$ cat config.mk
export PLATFORM = asap7
export DESIGN_NAME = cache_fill_ctrl
export DESIGN_NICKNAME = d
export VERILOG_FILES = /design/src/rtl/cache_fill_ctrl.sv
export SDC_FILE = /design/constraint.sdc
export NUM_CORES = 1
export LEC_CHECK = 0
export BUFFER_PORTS_ARGS = -buffer_cell BUFx2_ASAP7_75t_R
export CORE_AREA = 1 1 5.1 5.3
export CORNER = TC
export CTS_CLUSTER_DIAMETER = 40
export CTS_CLUSTER_SIZE = 8
export DETAILED_ROUTE_END_ITERATION = 16
export DIE_AREA = 0 0 6.1 6.3
export GPL_TIMING_DRIVEN = 0
export PLACE_DENSITY = 0.78
export SETUP_SLACK_MARGIN = 20.0
export SYNTH_ARGS = -nofsm -noshare
export SYNTH_HDL_FRONTEND = slang
export SYNTH_SLANG_ARGS = --single-unit
$ cat constraint.sdc
# times in ps, capacitances in fF
create_clock -name clk -period 260 [get_ports clk]
set_clock_uncertainty 20 [all_clocks]
set_input_delay 26 -clock clk [delete_from_list [all_inputs] [get_ports clk]]
set_output_delay 26 -clock clk [all_outputs]
set_load 1 [all_outputs]
$ cat src/rtl/cache_fill_ctrl.sv
// Write-strobe generator and multi-word line refill sequencer for the write-through cache.
// Optional build macro CRITICAL_WORD_FIRST_EN: the refill starts at the missed word and wraps around the line.
module cache_fill_ctrl #(
    parameter int LINE_WORDS = 4,
    parameter int RAM_LAT    = 1,
    parameter int OFS_W      = (LINE_WORDS > 1) ? $clog2(LINE_WORDS) : 1
) (
    input  logic             clk,
    input  logic             rst,
    input  logic             we,
    input  logic             re,
    input  logic             hit,
    input  logic [OFS_W-1:0] req_ofs,
    output logic             RAM_we,
    output logic             RAM_re,
    output logic             cache_we,
    output logic             cache_src,
    output logic [OFS_W-1:0] fill_ofs,
    output logic             busy,
    output logic             done
);

    localparam int LAT_W = (RAM_LAT > 1) ? $clog2(RAM_LAT) : 1;
    localparam logic [OFS_W-1:0] LAST_WORD = OFS_W'(LINE_WORDS - 1);
    localparam logic [OFS_W-1:0] OFS_ONE   = OFS_W'(1);
    localparam logic [LAT_W-1:0] LAT_LAST  = LAT_W'(RAM_LAT - 1);
    localparam logic [LAT_W-1:0] LAT_ONE   = LAT_W'(1);

    typedef enum logic [1:0] {
        IDLE  = 2'd0,
        ISSUE = 2'd1,
        WAIT  = 2'd2,
        WRITE = 2'd3
    } state_t;

    state_t           state_q;
    logic [OFS_W-1:0] fill_ofs_q;
    logic [OFS_W-1:0] word_cnt_q;
    logic [LAT_W-1:0] lat_cnt_q;
    logic             ram_re_q;
    logic             wr_q;
    logic             busy_q;
    logic             done_q;

    logic [OFS_W-1:0] ofs_inc_d;
    logic [OFS_W-1:0] start_ofs_d;
    logic             miss_d;
    logic             last_word_d;

`ifdef CRITICAL_WORD_FIRST_EN
    assign start_ofs_d = req_ofs;
`else
    logic unused_req_ofs_s;
    assign unused_req_ofs_s = ^req_ofs;
    assign start_ofs_d      = {OFS_W{1'b0}};
`endif

    // Next refill offset (modulo line size) and miss/last-word decode.
    always_comb begin
        ofs_inc_d   = (fill_ofs_q == LAST_WORD) ? {OFS_W{1'b0}} : (fill_ofs_q + OFS_ONE);
        miss_d      = re & ~hit & ~we;
        last_word_d = (word_cnt_q == LAST_WORD);
    end

    // Refill FSM with registered strobes; read misses collided with a write are dropped.
    always_ff @(posedge clk or negedge rst) begin
        if (!rst) begin
            state_q    <= IDLE;
            fill_ofs_q <= {OFS_W{1'b0}};
            word_cnt_q <= {OFS_W{1'b0}};
            lat_cnt_q  <= {LAT_W{1'b0}};
            ram_re_q   <= 1'b0;
            wr_q       <= 1'b0;
            busy_q     <= 1'b0;
            done_q     <= 1'b0;
        end else begin
            case (state_q)
                IDLE: begin
                    if (miss_d) begin
                        state_q    <= ISSUE;
                        fill_ofs_q <= start_ofs_d;
                        word_cnt_q <= {OFS_W{1'b0}};
                        ram_re_q   <= 1'b1;
                        busy_q     <= 1'b1;
                    end else begin
                        state_q    <= IDLE;
                    end
                end
                ISSUE: begin
                    ram_re_q <= 1'b0;
                    if (RAM_LAT == 1) begin
                        state_q <= WRITE;
                        wr_q    <= 1'b1;
                        done_q  <= last_word_d;
                    end else begin
                        state_q   <= WAIT;
                        lat_cnt_q <= LAT_ONE;
                    end
                end
                WAIT: begin
                    if (lat_cnt_q == LAT_LAST) begin
                        state_q <= WRITE;
                        wr_q    <= 1'b1;
                        done_q  <= last_word_d;
                    end else begin
                        lat_cnt_q <= lat_cnt_q + LAT_ONE;
                    end
                end
                WRITE: begin
                    wr_q       <= 1'b0;
                    done_q     <= 1'b0;
                    fill_ofs_q <= ofs_inc_d;
                    if (last_word_d) begin
                        state_q    <= IDLE;
                        busy_q     <= 1'b0;
                        word_cnt_q <= {OFS_W{1'b0}};
                    end else begin
                        state_q    <= ISSUE;
                        ram_re_q   <= 1'b1;
                        word_cnt_q <= word_cnt_q + OFS_ONE;
                    end
                end
                default: begin
                    state_q  <= IDLE;
                    ram_re_q <= 1'b0;
                    wr_q     <= 1'b0;
                    busy_q   <= 1'b0;
                    done_q   <= 1'b0;
                end
            endcase
        end
    end

    // Idle write path is combinational; the reset term keeps RAM writes off while in reset.
    assign RAM_we    = we & rst & ~busy_q;
    assign cache_we  = (we & hit & rst & ~busy_q) | wr_q;
    assign cache_src = wr_q;
    assign RAM_re    = ram_re_q;
    assign fill_ofs  = fill_ofs_q;
    assign busy      = busy_q;
    assign done      = done_q;

endmodule

-- Yosys cells after proc, flatten, opt, wreduce, memory -nomap -nowiden
Cells that the tools add are included.
- input bits: 7
- output and inout bits: 8
- flip-flop bits (word level): 11
- mux-type cells: 19
- reduce and logical (&&, ||, !) cells: 8
- $add $sub $neg: 3
- equal/unequal tests: 9
- bitwise logic cells: 11
- operators with widths (operator ; count):
    case mux 1 bit (3 select lines) ; 3
    equality test 2 bit, second input constant ; 4
    two-way mux 1 bit ; 8
    two-way mux 2 bit ; 4
    != test 2 bit, second input constant ; 4
    case mux 2 bit (2 select lines) ; 2
    case mux 2 bit (4 select lines) ; 1
    AND 1 bit ; 7
    AND reduction 3 bit ; 2
    nonzero test 3 bit ; 2
    adder 2 x 1 -> 2 bit, second input constant ; 2
    AND reduction 2 bit ; 2
    NOT 1 bit ; 3
    equality test 2 x 1 -> 1 bit, second input constant ; 1
    logical NOT 2 bit ; 1
    case mux 1 bit (2 select lines) ; 1
    nonzero test 2 bit ; 1
    adder 1 bit, second input constant ; 1
    OR 1 bit ; 1

-- Logic depth before layout (Yosys ltp)
Gate-level depths: netlist of run 1.
- word-level depth: 5
- mapped depth: 4

-- Worst setup path after synthesis of run 1
OpenSTA, ideal clock, no wires.
- path kind: reg-to-reg
- start: register state_q[0]
- end: register busy_q, in the netlist busy
- path buffers: 1
- stages on the path, launching flop included: 5
- clock period less this slack: 198.5 ps
- path slack: 61.5 ps
- arrival: 169.8 ps
- cell sequence: DFFASRHQNx1 BUFx6f OR2x6 OR3x1 AO32x1
- longest elaborated chain between the ends: 3
- elaborated cells between the ends (all ways): 7
- those cells by class: eq/ne: 3; mux: 1; reduce/logical: 3
- RTL lines (what ; line ; source):
    start, declared ; 36 ; state_t state_q;
    start signal, assigned ; 68 ; state_q <= IDLE;
    start signal, assigned ; 80 ; state_q <= ISSUE;
    start signal, assigned ; 86 ; state_q <= IDLE;
    equality test 2 bit or logical NOT 2 bit (tied branches) ; 77 ; case (state_q)
    != test 2 bit (no source line) or nonzero test 2 bit (tied branches) ; n/a ;
    AND reduction 3 bit (no source line) ; n/a ;
    end signal, assigned ; 74 ; busy_q <= 1'b0;
    end signal, assigned ; 84 ; busy_q <= 1'b1;
    end signal, assigned ; 115 ; busy_q <= 1'b0;
    end, declared ; 42 ; logic busy_q;
Several ways; a longest one is shown, not always the timed one.
A chain may end at the register's enable or synchronous reset.

-- Final worst setup path of run 1
- start: register busy_q, in the netlist busy
- end: output cache_we
- longest elaborated chain between the ends: 3
- RTL lines (what ; line ; source):
    NOT 1 bit ; 136 ; assign cache_we = (we & hit & rst & ~busy_q) | wr_q;
    AND 1 bit ; 136 ;
    OR 1 bit ; 136 ;
    end, declared ; 16 ; output logic cache_we,
No other way between the ends.

==> results of run 1 <==
[cell usage after synthesis (all sizes together)]
cell / count / share of area (%)
AND2: 6 / 7.3
AND3: 3 / 3.3
AND4: 1 / 1.3
AO21: 4 / 4.4
AO32: 3 / 4.4
BUF: 2 / 3.6
DFFASRHQN: 10 / 47
INV: 12 / 6.6
NAND2: 2 / 2.2
NOR2: 2 / 2.2
OA21: 2 / 2.6
OA211: 1 / 1.5
OR2: 3 / 4.7
OR3: 2 / 2.2
OR4: 3 / 4.0
TIEHI: 1 / 0.55
XNOR2: 1 / 2.0
[metal layers]
layer  vias to the layer above  global-route usage, %  wire length (um)
M7                           -                      0                 0
M6                           0                      0                 0
M5                           0                   2.07                 6
M4                          10                   2.75                16
M3                          49                   9.44                67
M2                         317                   9.78                46
M1                         233                      -                 -
[tightest hold or removal path, stage by stage]
cell and delay [ps]:
BUFx2 17, AND3x1 17, OA21x2 23
[cell type report]
type                       count  area share [%]
timing repair buffer          15            10.3
clock buffer                   3            2.07
multi-input combinational     33            31.7
tie                           10            4.13
sequential                    10            35.8
buffer                         2            2.75
inverter                      12            4.96
tap                           30            8.26
[cells in the final DEF, fill, tap and decap left out]
cell,count
TIEHIx1,10
OA211x2,1
AND4x1,1
OR3x1,2
OR4x1,2
DFFASRHQNx1,10
OR2x6,1
NOR2x1,2
OR2x2,1
AND2x2,5
AO32x1,3
AO21x1,4
OR4x2,1
BUFx6f,2
AND2x4,1
INVx1,12
BUFx2,18
OR2x4,1
NAND2x1,2
OA21x2,2
AND3x1,3
XNOR2x2,1
[power breakdown]
part	leakage, nW	switching, mW	internal [mW]
Clock	0.205	0.0144	0.0119
Sequential	1.76	0.0166	0.0801
Combinational	4.97	0.0652	0.0972
Total	6.94	0.0961	0.189
[kinds of logic after synthesis]
kind of cell,Yosys count,share of synthesized area [%]
xor gates and xnor gates,1,2.00
and+or+nand+nor,22,27.1
AOI/OAI and AO/OA,10,12.8
other,1,0.546
buffers and inverters,14,10.2
DFF,10,47.4
[per-stage QoR]
step	power (mW)	hold slack (ps)
6_report	0.285	9.40
5_1_grt	0.297	8.53
4_1_cts	0.287	0.166
3_5_place_dp	0.260	9.97
3_3_place_gp	0.258	9.44
2_1_floorplan	0.229	-15.2
[path summary, 6_finish.rpt]
kind                               to  slack [ps]  startpoint  depth (start not counted)
max reg2reg                      busy          52  state_q[0]                          4
max in group asynchronous      RAM_re         189         rst                          4
min reg2reg                      done          48        done                          2
min                        state_q[0]           9          re                          3
max                          cache_we          44        busy                          3
min in group asynchronous  state_q[0]          14         rst                          4
[timing repair]
action,4_1_cts,5_1_grt
hold endpoints to repair,10,7
hold buffers,2,1
gates resized for setup,0,0
[state kept, by name, indices dropped and copies added, names as in the netlist]
signal      cells
fill_ofs        2
state_q         2
word_cnt_q      2
RAM_re          1
busy            1
cache_src       1
done            1
==> impl.org, run 1 <==
** Drt
- Antenna-violating nets left :: 0
- Drt first-iter violations :: 12
- Dividing the detail-routed wire length by the instance count gives 1.19 um.
- Routed wire length :: 137 um
- For this run, design rule violations remaining after detail routing come to 0.
- Vias post-DR :: 609
- Via count normalized by instance count :: 5.30
- The pre-antenna-repair detailed-routing pass consisted of 2 iterations.

** Place
- IO Port Bufs :: 12
- Dpl hpwl :: roughly 110 um
- Prior to clock tree synthesis, the placed netlist has a worst setup slack of 55.3 ps.
- Routability-driven placement finished with a final weighted congestion of 0.484.
- Total instance count after detailed placement :: 109
- Placed instance area :: between 10 and 15 um^2

** Logic synthesis
- For this run, the number of Yosys warnings is 1.
- Synthesis instantiated 21 different standard cells from the library.
- Proportion of synthesized chip area in sequential cells :: 47.4%
- Summing every instance area after synthesis gives about 8.0 um^2.
- Mean instance size in the synthesized netlist :: about 0.14 um^2
- Number of register bits inferred by synthesis :: 10
- Number of instances in the synthesized netlist :: 58

** Finish
- Multi-input logic area :: 3.35 um^2
- Compared with the post-synthesis result, the final layout area differs by 32.2%.
- Filler instances :: 91
- With fillers left out, the area of the finished cells amounts to approximately 11 um^2.
- The repair_antennas step left the layout with diodes totalling 0.
- At the end of the flow the core is filled with cells to 64.5%.
- Fin nets :: 94
- Fraction of final layout cells sized beyond drive strength 1 :: between 40% and 50%
- Total area of sequential cells :: 3.79 um^2
- Once layout is complete, the cells apart from fillers number 115.

** Clock network
- Count of H-tree levels built during CTS :: 1
- Root buffer cell :: BUFx2
- Clock-pin slew reported for the worst setup and hold paths after clock tree synthesis :: 18 ps
- At the later pin of the worst-skew pair, clock insertion delay measures 38 ps.
- Clock buffer depth :: 2
- Number of buffers inserted during clock tree synthesis :: 3
- TritonCTS built the clock tree.
- Number of sinks on the clock net :: 10
- In this run the post-CTS setup repair buffer count came out at 0.

** Worst setup path
- Along the worst path, the maximum fanout reaches 2.
- Worst EP arrival :: 170 ps
- Family with the most delay on the worst path :: flip-flops
- The worst setup path is launched from a flop.
- Capturing element type of the critical path :: output pin
- On the critical path, the stage with the largest delay is an instance of DFFASRHQNx1.
- For this run, the slowest stage of the critical path takes 61 ps.
- The signal on the critical path passes through AND3x1 > AO21x1 > BUFx2.
- STA puts the critical path data required time at 214 ps.
- Category of the most critical setup path :: reg -> out
- Number of buffer and inverter stages on the critical path :: 1

** Power
- For this design the static power due to leakage is 6.94 nW.
- Max rail drop VDD :: 5830 uV
- Dividing total power by cell area gives a power density of 27000 nW/um^2.

** Run status
- Outcome :: completed

** Timing
- Final critical path time including I/O delays and setup :: 216 ps
- Setup slack on the critical path of the routed design comes to 44.4 ps.
- Number of pins with negative max-slew slack in the final report :: 0
- The hold violation total from the final report is 0.
- Slew at the pin closest to its max-slew limit :: around 50 ps
- Sum of negative setup slack :: 0 ps
- Period utilization :: between 80 and 90%
- Setup repair after global routing left no endpoint under its margin.
- In this run the tightest slew margin relative to its limit is between 80% and 90%.
- Derived from the worst setup path, the maximum achievable clock frequency is 4640 MHz.
- Final count of negative-setup-slack endpoints :: 0

** Hold path
- The worst hold path belongs to the class in -> reg.

** Global route
- Maximum number of pins on one net before global-route repair :: 11
- The number of global-route vias before repair is 587.
- First-pass GRT wire length :: about 240 um
- Global route total overflow :: 0
- GRT Resource Usage Total :: 4.88%

** Floorplan
- Cell row count :: 15
- Core ar. :: 16.4 um^2
- Initial Util :: 48.8%
- Chip height :: 6.30 um
- The die is 6.10 um wide.
- I/O pins :: 15
- The die covers just under 40 um^2.

** Job
- Number of max-cap violations :: 0
(Power assumes the default switching activity.)
==> run 2, diff against run 1 <==
ABC_AREA = 1   (was default)
PLACE_DENSITY = 0.77   (was 0.78)
clock period = 200 ps   (was 260 ps; I/O delays follow)
==> run 2 against run 1 <==
The flow now finishes with violations (setup timing). Routed wire length grew 12%. Sequential share of layout area shrank 4.4 points. Die area is the same. First-iteration DRC count shrank 17%. Total power grew 53%. Global-route usage grew 0.70 points. Via count shrank 1.6%. Clock-buffer cell count grew 1. Worst hold slack lost 7.5 ps. Clock power grew 100%. Non-clock buffer count grew 11. Combinational power grew 59%. Largest cell class unchanged. Largest power group unchanged.
==> impl.org, run 2 <==
** Run status
- Outcome :: finished, violations left
- The final reports fail on setup timing.

** Floorplan
- Core ar. :: roughly 16 um^2
- Row generation in the floorplan step produced 15 rows.
- Die area :: 38.4 um^2
- During I/O placement, the number of pins put on the boundary was 15.
- Chip height :: 6.30 um
- Once the floorplan was initialized, standard cells occupied 48.1% of the core.
- DIE WIDTH :: roughly 6.1 um

** Timing
- Static timing analysis puts the maximum clock frequency at between 4000 and 5000 MHz.
- The hold violation total from the final report is 0.
- At the pin with the least slew margin, the transition time is slightly below 60 ps.
- Min Hold Slack :: 1.92 ps
- The worst path uses 105% of the clock period.
- Final critical path time including I/O delays and setup :: about 210 ps
- Minimum setup slack in the final design :: -10.7 ps
- RSZ-0062 raised after global routing :: true
- Number of pins with negative max-slew slack in the final report :: 0
- Final count of negative-setup-slack endpoints :: 8
- In this run the tightest slew margin relative to its limit is between 80% and 90%.
- For the final routed database, the setup TNS stands at -49.9 ps.

** Global route
- GRT Resource Usage Total :: 5.58%
- Entering global routing, the biggest net connects 11 pins.
- After global routing the overflow that remains totals 0.
- First-pass GRT wire length :: around 260 um
- Number of global-route vias before repair :: ~640

** Drt
- The first TritonRoute pass finished after 2 iterations.
- Via count normalized by instance count :: 4.72
- The final route contains 599 vias.
- Routed wire length :: 153 um
- The detailed router finished its first iteration with 10 violations.
- Remaining DRCs :: 0
- After detailed routing, the average wire length per cell comes to 1.20 um.
- Antenna-violating nets left :: 0

** Logic synthesis
- After synthesis the netlist holds a flip-flop and latch count of 10.
- Most frequent cell after synthesis :: INVx1
- Async set-or-reset flop fraction in the synthesized netlist :: 100%
- For this run, the number of Yosys warnings is 1.
- Cell area after synthesis :: 7.89 um^2
- After synthesis, the netlist uses 15 different library cells.
- Ranked by total cell area, the synthesized netlist is headed by DFFASRHQNx1 (48%), AOI21x1 (10%), OAI21x1 (7.4%).
- By count the netlist is led by INVx1 (12), DFFASRHQNx1 (10), AOI21x1 (7).
- Proportion of synthesized chip area in sequential cells :: 48.1%
- Mean instance size in the synthesized netlist :: 0.141 um^2
- Cell accounting for the most synthesized area :: DFFASRHQNx1
- For this run, the leading register cell type out of synthesis is DFFASRHQNx1.
- Number of instances in the synthesized netlist :: 56
- Of the post-synthesis cell area, the dominant cell type holds between 40% and 50%.

** Job
- The tool flagged a number of max-cap violations equal to 0.

** Finish
- Fin nets :: 105
- In the layout the commonest cells are BUFx2 (14), BUFx3 (14), DFFASRHQNx1 (10), TIEHIx1 (10), INVx1 (9).
- Fraction of final layout cells sized beyond drive strength 1 :: 44.3%
- For this run, the share of the core covered by cells in the final layout is 73.5%.
- The area growth from synthesis to layout is 52.9%.
- Post-route insts no fill :: 127
- Count of antenna diodes in the layout :: 0

** Clock network
- TritonCTS built the clock tree.
- Number of buffers inserted during clock tree synthesis :: 3
- Clock-pin slew was measured on the worst setup and hold paths at 20 ps.
- The tree built by TritonCTS fans out to 10 sinks.
- Clock buffer depth :: 2
- Root buffer cell :: BUFx2
- Count of H-tree levels built during CTS :: 1
- The clock reaches the later pin of the worst-skew pair after 40 ps.

** Power
- Power comes to 0.435 mW.
- Power spread over the standard cell area amounts to 36100 nW/um^2.
- The worst-case IR drop observed on VDD is 7800 uV.
- Leakage power of the design :: about 8.5 nW

** Worst setup path
- The signal on the critical path passes through AND3x1 > AO21x1 > BUFx3.
- Setup crit start kind :: flop
- In this design, the largest share of critical-path delay is due to flip-flops.
- Required time at the worst-slack endpoint :: 160 ps
- The slowest stage of the critical path is the DFFASRHQNx1 cell.
- Crit Path Max Fanout :: 2
- Category of the most critical setup path :: reg -> out
- STA classifies the critical path endpoint as an output pin.
- The largest single stage delay on the critical path is a little over 60 ps.
- Worst EP arrival :: about 170 ps
- Number of buffer and inverter stages on the critical path :: 1

** Hold path
- The min-delay analysis places its worst path in the category in -> reg.

** Place
- The congestion estimate from routability-driven global placement came to between 0.4 and 0.5.
- Including well taps, the total number of placed cells is 107.
- Input and output buffers added on the ports amount to 12.
- Dpl hpwl :: about 110 um
run 2: cell types whose count changed after synthesis, moves of 2 or more:
cell     change
AOI21x1      +7
AND2x2       -5
OAI21x1      +5
AO32x1       -3
NOR2x1       +3
NOR2x2       +3
BUFx6f       -2
OR3x1        -2
OR4x1        -2
run 2: kinds of logic after synthesis:
group                  after synthesis  share of synthesized area, %
other                                1                         0.555
buffers and inverters               14                          8.69
AO/OA/AOI/OAI                       18                          25.3
flip-flops                          10                          48.1
AND/OR/NAND/NOR                     13                          17.4
run 2: worst paths after layout:
check / from / end / slack, ps / cells past startpoint
setup / recovery: busy / cache_we / -11 / 3
hold / removal: we / state_q[0] / 2 / 4
setup reg to reg: state_q[0] / done / -8 / 4
hold reg to reg: word_cnt_q[1] / word_cnt_q[1] / 41 / 1
max in group asynchronous: rst / RAM_re / 137 / 4
min in group asynchronous: rst / word_cnt_q[0] / 4 / 4
run 2: through the flow:
| stage | setup slack (ps) | area (um^2) |
|---|---|---|
| floorplan | -13.4 | 8.28 |
| global placement | -26.1 | 10.0 |
| detailed placement | -26.4 | 10.0 |
| CTS | -7.33 | 11.8 |
| global route | -17.8 | 12.1 |
| finish | -10.7 | 12.1 |
run 2: final cells by class:
type / count / area (um^2)
Multi-Input combinational cell: 31 / 3.37
Inverter: 14 / 0.729
Timing Repair Buffer: 28 / 2.46
Tap cell: 30 / 0.875
Fill cell: 94 / 4.34
Clock buffer: 4 / 0.394
Sequential cell: 10 / 3.79
Tie cell: 10 / 0.437
run 2: routing by layer:
metal,up-vias,GRT usage [%],wire length [um]
M6,0,0,0
M3,26,11.7,82
M1,245,-,-
M4,13,2.64,12
M7,-,0,0
M2,315,9.92,50
M5,0,2.94,8
run 2: what timing repair did:
action	in CTS	in global routing
pin swaps	5	2
hold endpoints to repair	12	0
gates resized for setup	7	3
hold buffers	5	0
setup buffers	9	2
setup endpoints to repair	14	18
run 2: power breakdown:
group          internal [mW]  switching [mW]
clock network         0.0319          0.0210
logic                  0.129           0.129
registers              0.103          0.0212
run 2: worst register-to-register path: stages, from the launching register on:
cell and delay [ps]:
DFFASRHQNx1 80, NOR2x2 30, BUFx6f 27, NOR2x2 12
AO22x2 22
==> run 3, diff against run 2 <==
ABC_AREA = default   (was 1)
GPL_TIMING_DRIVEN = default   (was 0)
PLACE_DENSITY = 0.78   (was 0.77)
clock period = 245 ps   (was 200 ps; I/O delays follow)
==> run 3 against run 2 <==
Clock power is 48% lower. Non-clock buffer count is 11 lower. Routed wire length is 13% lower. Die area stayed put. The run now ends clean. Highest routed layer unchanged. Via count is 0.83% lower. Setup slack better by 38 ps. Sequential share of layout area is 4.6 points higher.
==> impl.org, run 3 (synthesis gave the netlist of run 1 again) <==
** Run status
- Outcome :: completed

** Timing
- Setup violations remaining at the end of the flow were counted as 0.
- Top achievable clock speed :: 4590 MHz
- For the pin with the worst max-slew slack, the measured transition is ~56 ps.
- Number of pins with negative max-slew slack in the final report :: 0
- RSZ-0062 raised after global routing :: false
- Remaining max-slew budget at the tightest pin :: between 80 and 90%
- Hold Violations, Final :: 0
- Minimum setup slack in the final design :: 27.4 ps
- Final hold analysis gives a worst-case slack of 8.66 ps.
- Sum of negative setup slack :: 0 ps
- The smallest clock period supported by the final layout is computed as 218 ps.
- The worst path uses 88.8% of the clock period.

** Place
- Routability-driven placement finished with a final weighted congestion of 0.500.
- Summing all placed instances gives a cell area of ~9.9 um^2.
- Pre-CTS setup slack :: ~25 ps
- IO Port Bufs :: 12
- Total instance count after detailed placement :: 108
- Detailed placement finished with a half-perimeter wire length of approximately 110 um.

** Finish
- Across the whole layout, storage elements account for 3.79 um^2.
- For this run, the post-layout net count is 94.
- Top library cells by usage in the layout, fill and taps aside :: BUFx2 (18), INVx1 (12), DFFASRHQNx1 (10), TIEHIx1 (10), AND2x2 (5)
- Post-route insts no fill :: roughly 120
- The number of antenna diodes in the final layout is 0.
- Cells with a size suffix above 1 make up 40.0% of the layout.
- Once layout is complete, the utilization of the core stands at 64.2%.
- Multi-input logic area :: 3.35 um^2
- The finished cells cover 10.5 um^2.
- Filler instances :: 95
- The library cell used most frequently in the layout, excluding fill and tap cells, is BUFx2.
- The area growth from synthesis to layout is 31.5%.

** Power
- Total internal power :: 0.198 mW
- Combinational group share of total power :: 55.7%
- In this run, the clock network consumes 9.2% of the power.
- Pwr dens :: 28400 nW/um^2
- Leakage power of the design :: roughly 6.8 nW
- Net switching is 33.7% of the power.
- Per report_power, the sequential group accounts for 35.2% of the total.
- Total power for the finished layout comes to 0.299 mW.
- Max rail drop VDD :: 7380 uV
- The analysis attributes to net switching a power of 0.101 mW.

** Drt
- Via count normalized by instance count :: 5.17
- Vias post-DR :: just under 600
- Dividing the detail-routed wire length by the instance count gives 1.16 um.
- After detailed routing, the number of remaining DRC violations is 0.
- The detailed router finished its first iteration with 3 violations.
- In this run the remaining antenna-violating nets after routing total 0.
- Routed wire length :: between 100 and 150 um
- DR pass1 iterations :: 2

** Global route
- Global routing finished with a remaining overflow of 0.
- Global-route layer with the greatest usage :: M2
- Number of global-route vias before repair :: between 500 and 600
- Maximum number of pins on one net before global-route repair :: 11
- For this run, the total global-route usage over all layers was measured as 4.75%.
- Global Route M3 Usage :: 8.30%
- First-pass GRT wire length :: 230 um
- In the global route stage, M2 resource usage came out at 10.4%.
- Global routing used 2.64% of the available M4 tracks.

** Worst setup path
- Reg-to-reg slack, setup :: between 20 and 30 ps
- At the worst endpoint, the required time is 260 ps.
- Of all nets on the critical path, the largest fanout is 6.
- Depth of the most critical reg-to-reg path :: 3
- Category of the most critical setup path :: reg -> reg
- The worst setup path is captured at a flop.
- In this run the critical register-to-register path is captured at RAM_re.
- The worst register-to-register path begins at state_q[0].
- At the worst endpoint, the arrival time is roughly 230 ps.
- Setup crit start kind :: flop

** Floorplan
- Once the floorplan was initialized, standard cells occupied 48.8% of the core.
- Cell row count :: 15
- Pin placement for this block handled 15 I/O pins.
- Die area :: 38.4 um^2
- The floorplan step defined a core boundary enclosing about 16 um^2.
- Chip height :: around 6.3 um
- DIE WIDTH :: around 6.1 um

** Clock network
- Clock buffer depth :: 2
- Number of sinks on the clock net :: 10
- TritonCTS built the clock tree.
- For the worst-skew pair, the clock arrives at the later sink with an insertion delay of 38 ps.
- After clock tree synthesis, the clock-pin slew on the worst setup and hold paths is 18 ps.
- The tree is rooted in a BUFx2.
- In this run, CTS created clock tree buffers numbering 3.
- In this run the number of H-tree levels came out at 1.

** Hold path
- Number of cells on the worst hold path :: 3
- Min-Delay Path Class :: in -> reg
- Launch instance of the worst min-delay path :: re
- The worst hold path terminates at state_q[0].

** Job
- Number of max-cap violations :: 0
-- run 3: changes by cell type in the layout (fill, tap and decap cells not counted), sizes merged, moves of 2 or more --
cell,delta
OR3,+2
AOI21,-7
AND2,+6
BUF,-12
OR4,+3
OR2,+3
NOR2,-6
INV,-2
OAI21,-5
AO32,+3
-- run 3: cell type report --
type,count,share of cell area [%]
Sequential cell,10,36.0
Multi-Input combinational cell,33,31.9
Tie cell,10,4.16
Tap cell,30,8.31
Inverter,12,4.99
Timing Repair Buffer,17,12.6
Clock buffer,3,2.08
-- run 3: timing repair --
| item | in CTS | in global routing |
|---|---|---|
| hold buffers | 3 | 0 |
| gates resized for setup | 0 | 0 |
| setup buffers | 0 | 1 |
| endpoints found under the setup margin | 0 | 2 |
| endpoints found under the hold margin | 10 | 0 |
-- run 3: how the worst max path moves through the flow --
stage | slack [ps] | cells after the start | from | end
after floorplan | 46 | 4 | state_q[0] | busy
after global placement | 27 | 3 | state_q[1] | fill_ofs[1]
after detailed placement | 25 | 3 | state_q[1] | fill_ofs[1]
after CTS | 22 | 3 | state_q[1] | fill_ofs[1]
after global routing | 24 | 3 | state_q[0] | RAM_re
final | 27 | 3 | state_q[0] | RAM_re
-- run 3: power groups by stage --
stage | Combinational (mW) | Sequential, mW | Clock (mW)
after global routing | 0.175 | 0.108 | 0.0292
after detailed placement | 0.154 | 0.112 | 0
after floorplan | 0.141 | 0.102 | 0
after CTS | 0.156 | 0.111 | 0.0278
final | 0.167 | 0.105 | 0.0275
after global placement | 0.152 | 0.112 | 0
-- run 3: routing by layer --
layer	wire length [um]	share of wire [%]
M2	46	35
M3	64	48
M4	16	12
M5	6	4.5
M6	0	0
M7	0	0
-- run 3: worst max-delay path, stage by stage, from the launching register on --
cell         delay [ps]
DFFASRHQNx1          79
BUFx3                35
OR4x2                43
OA211x2              36
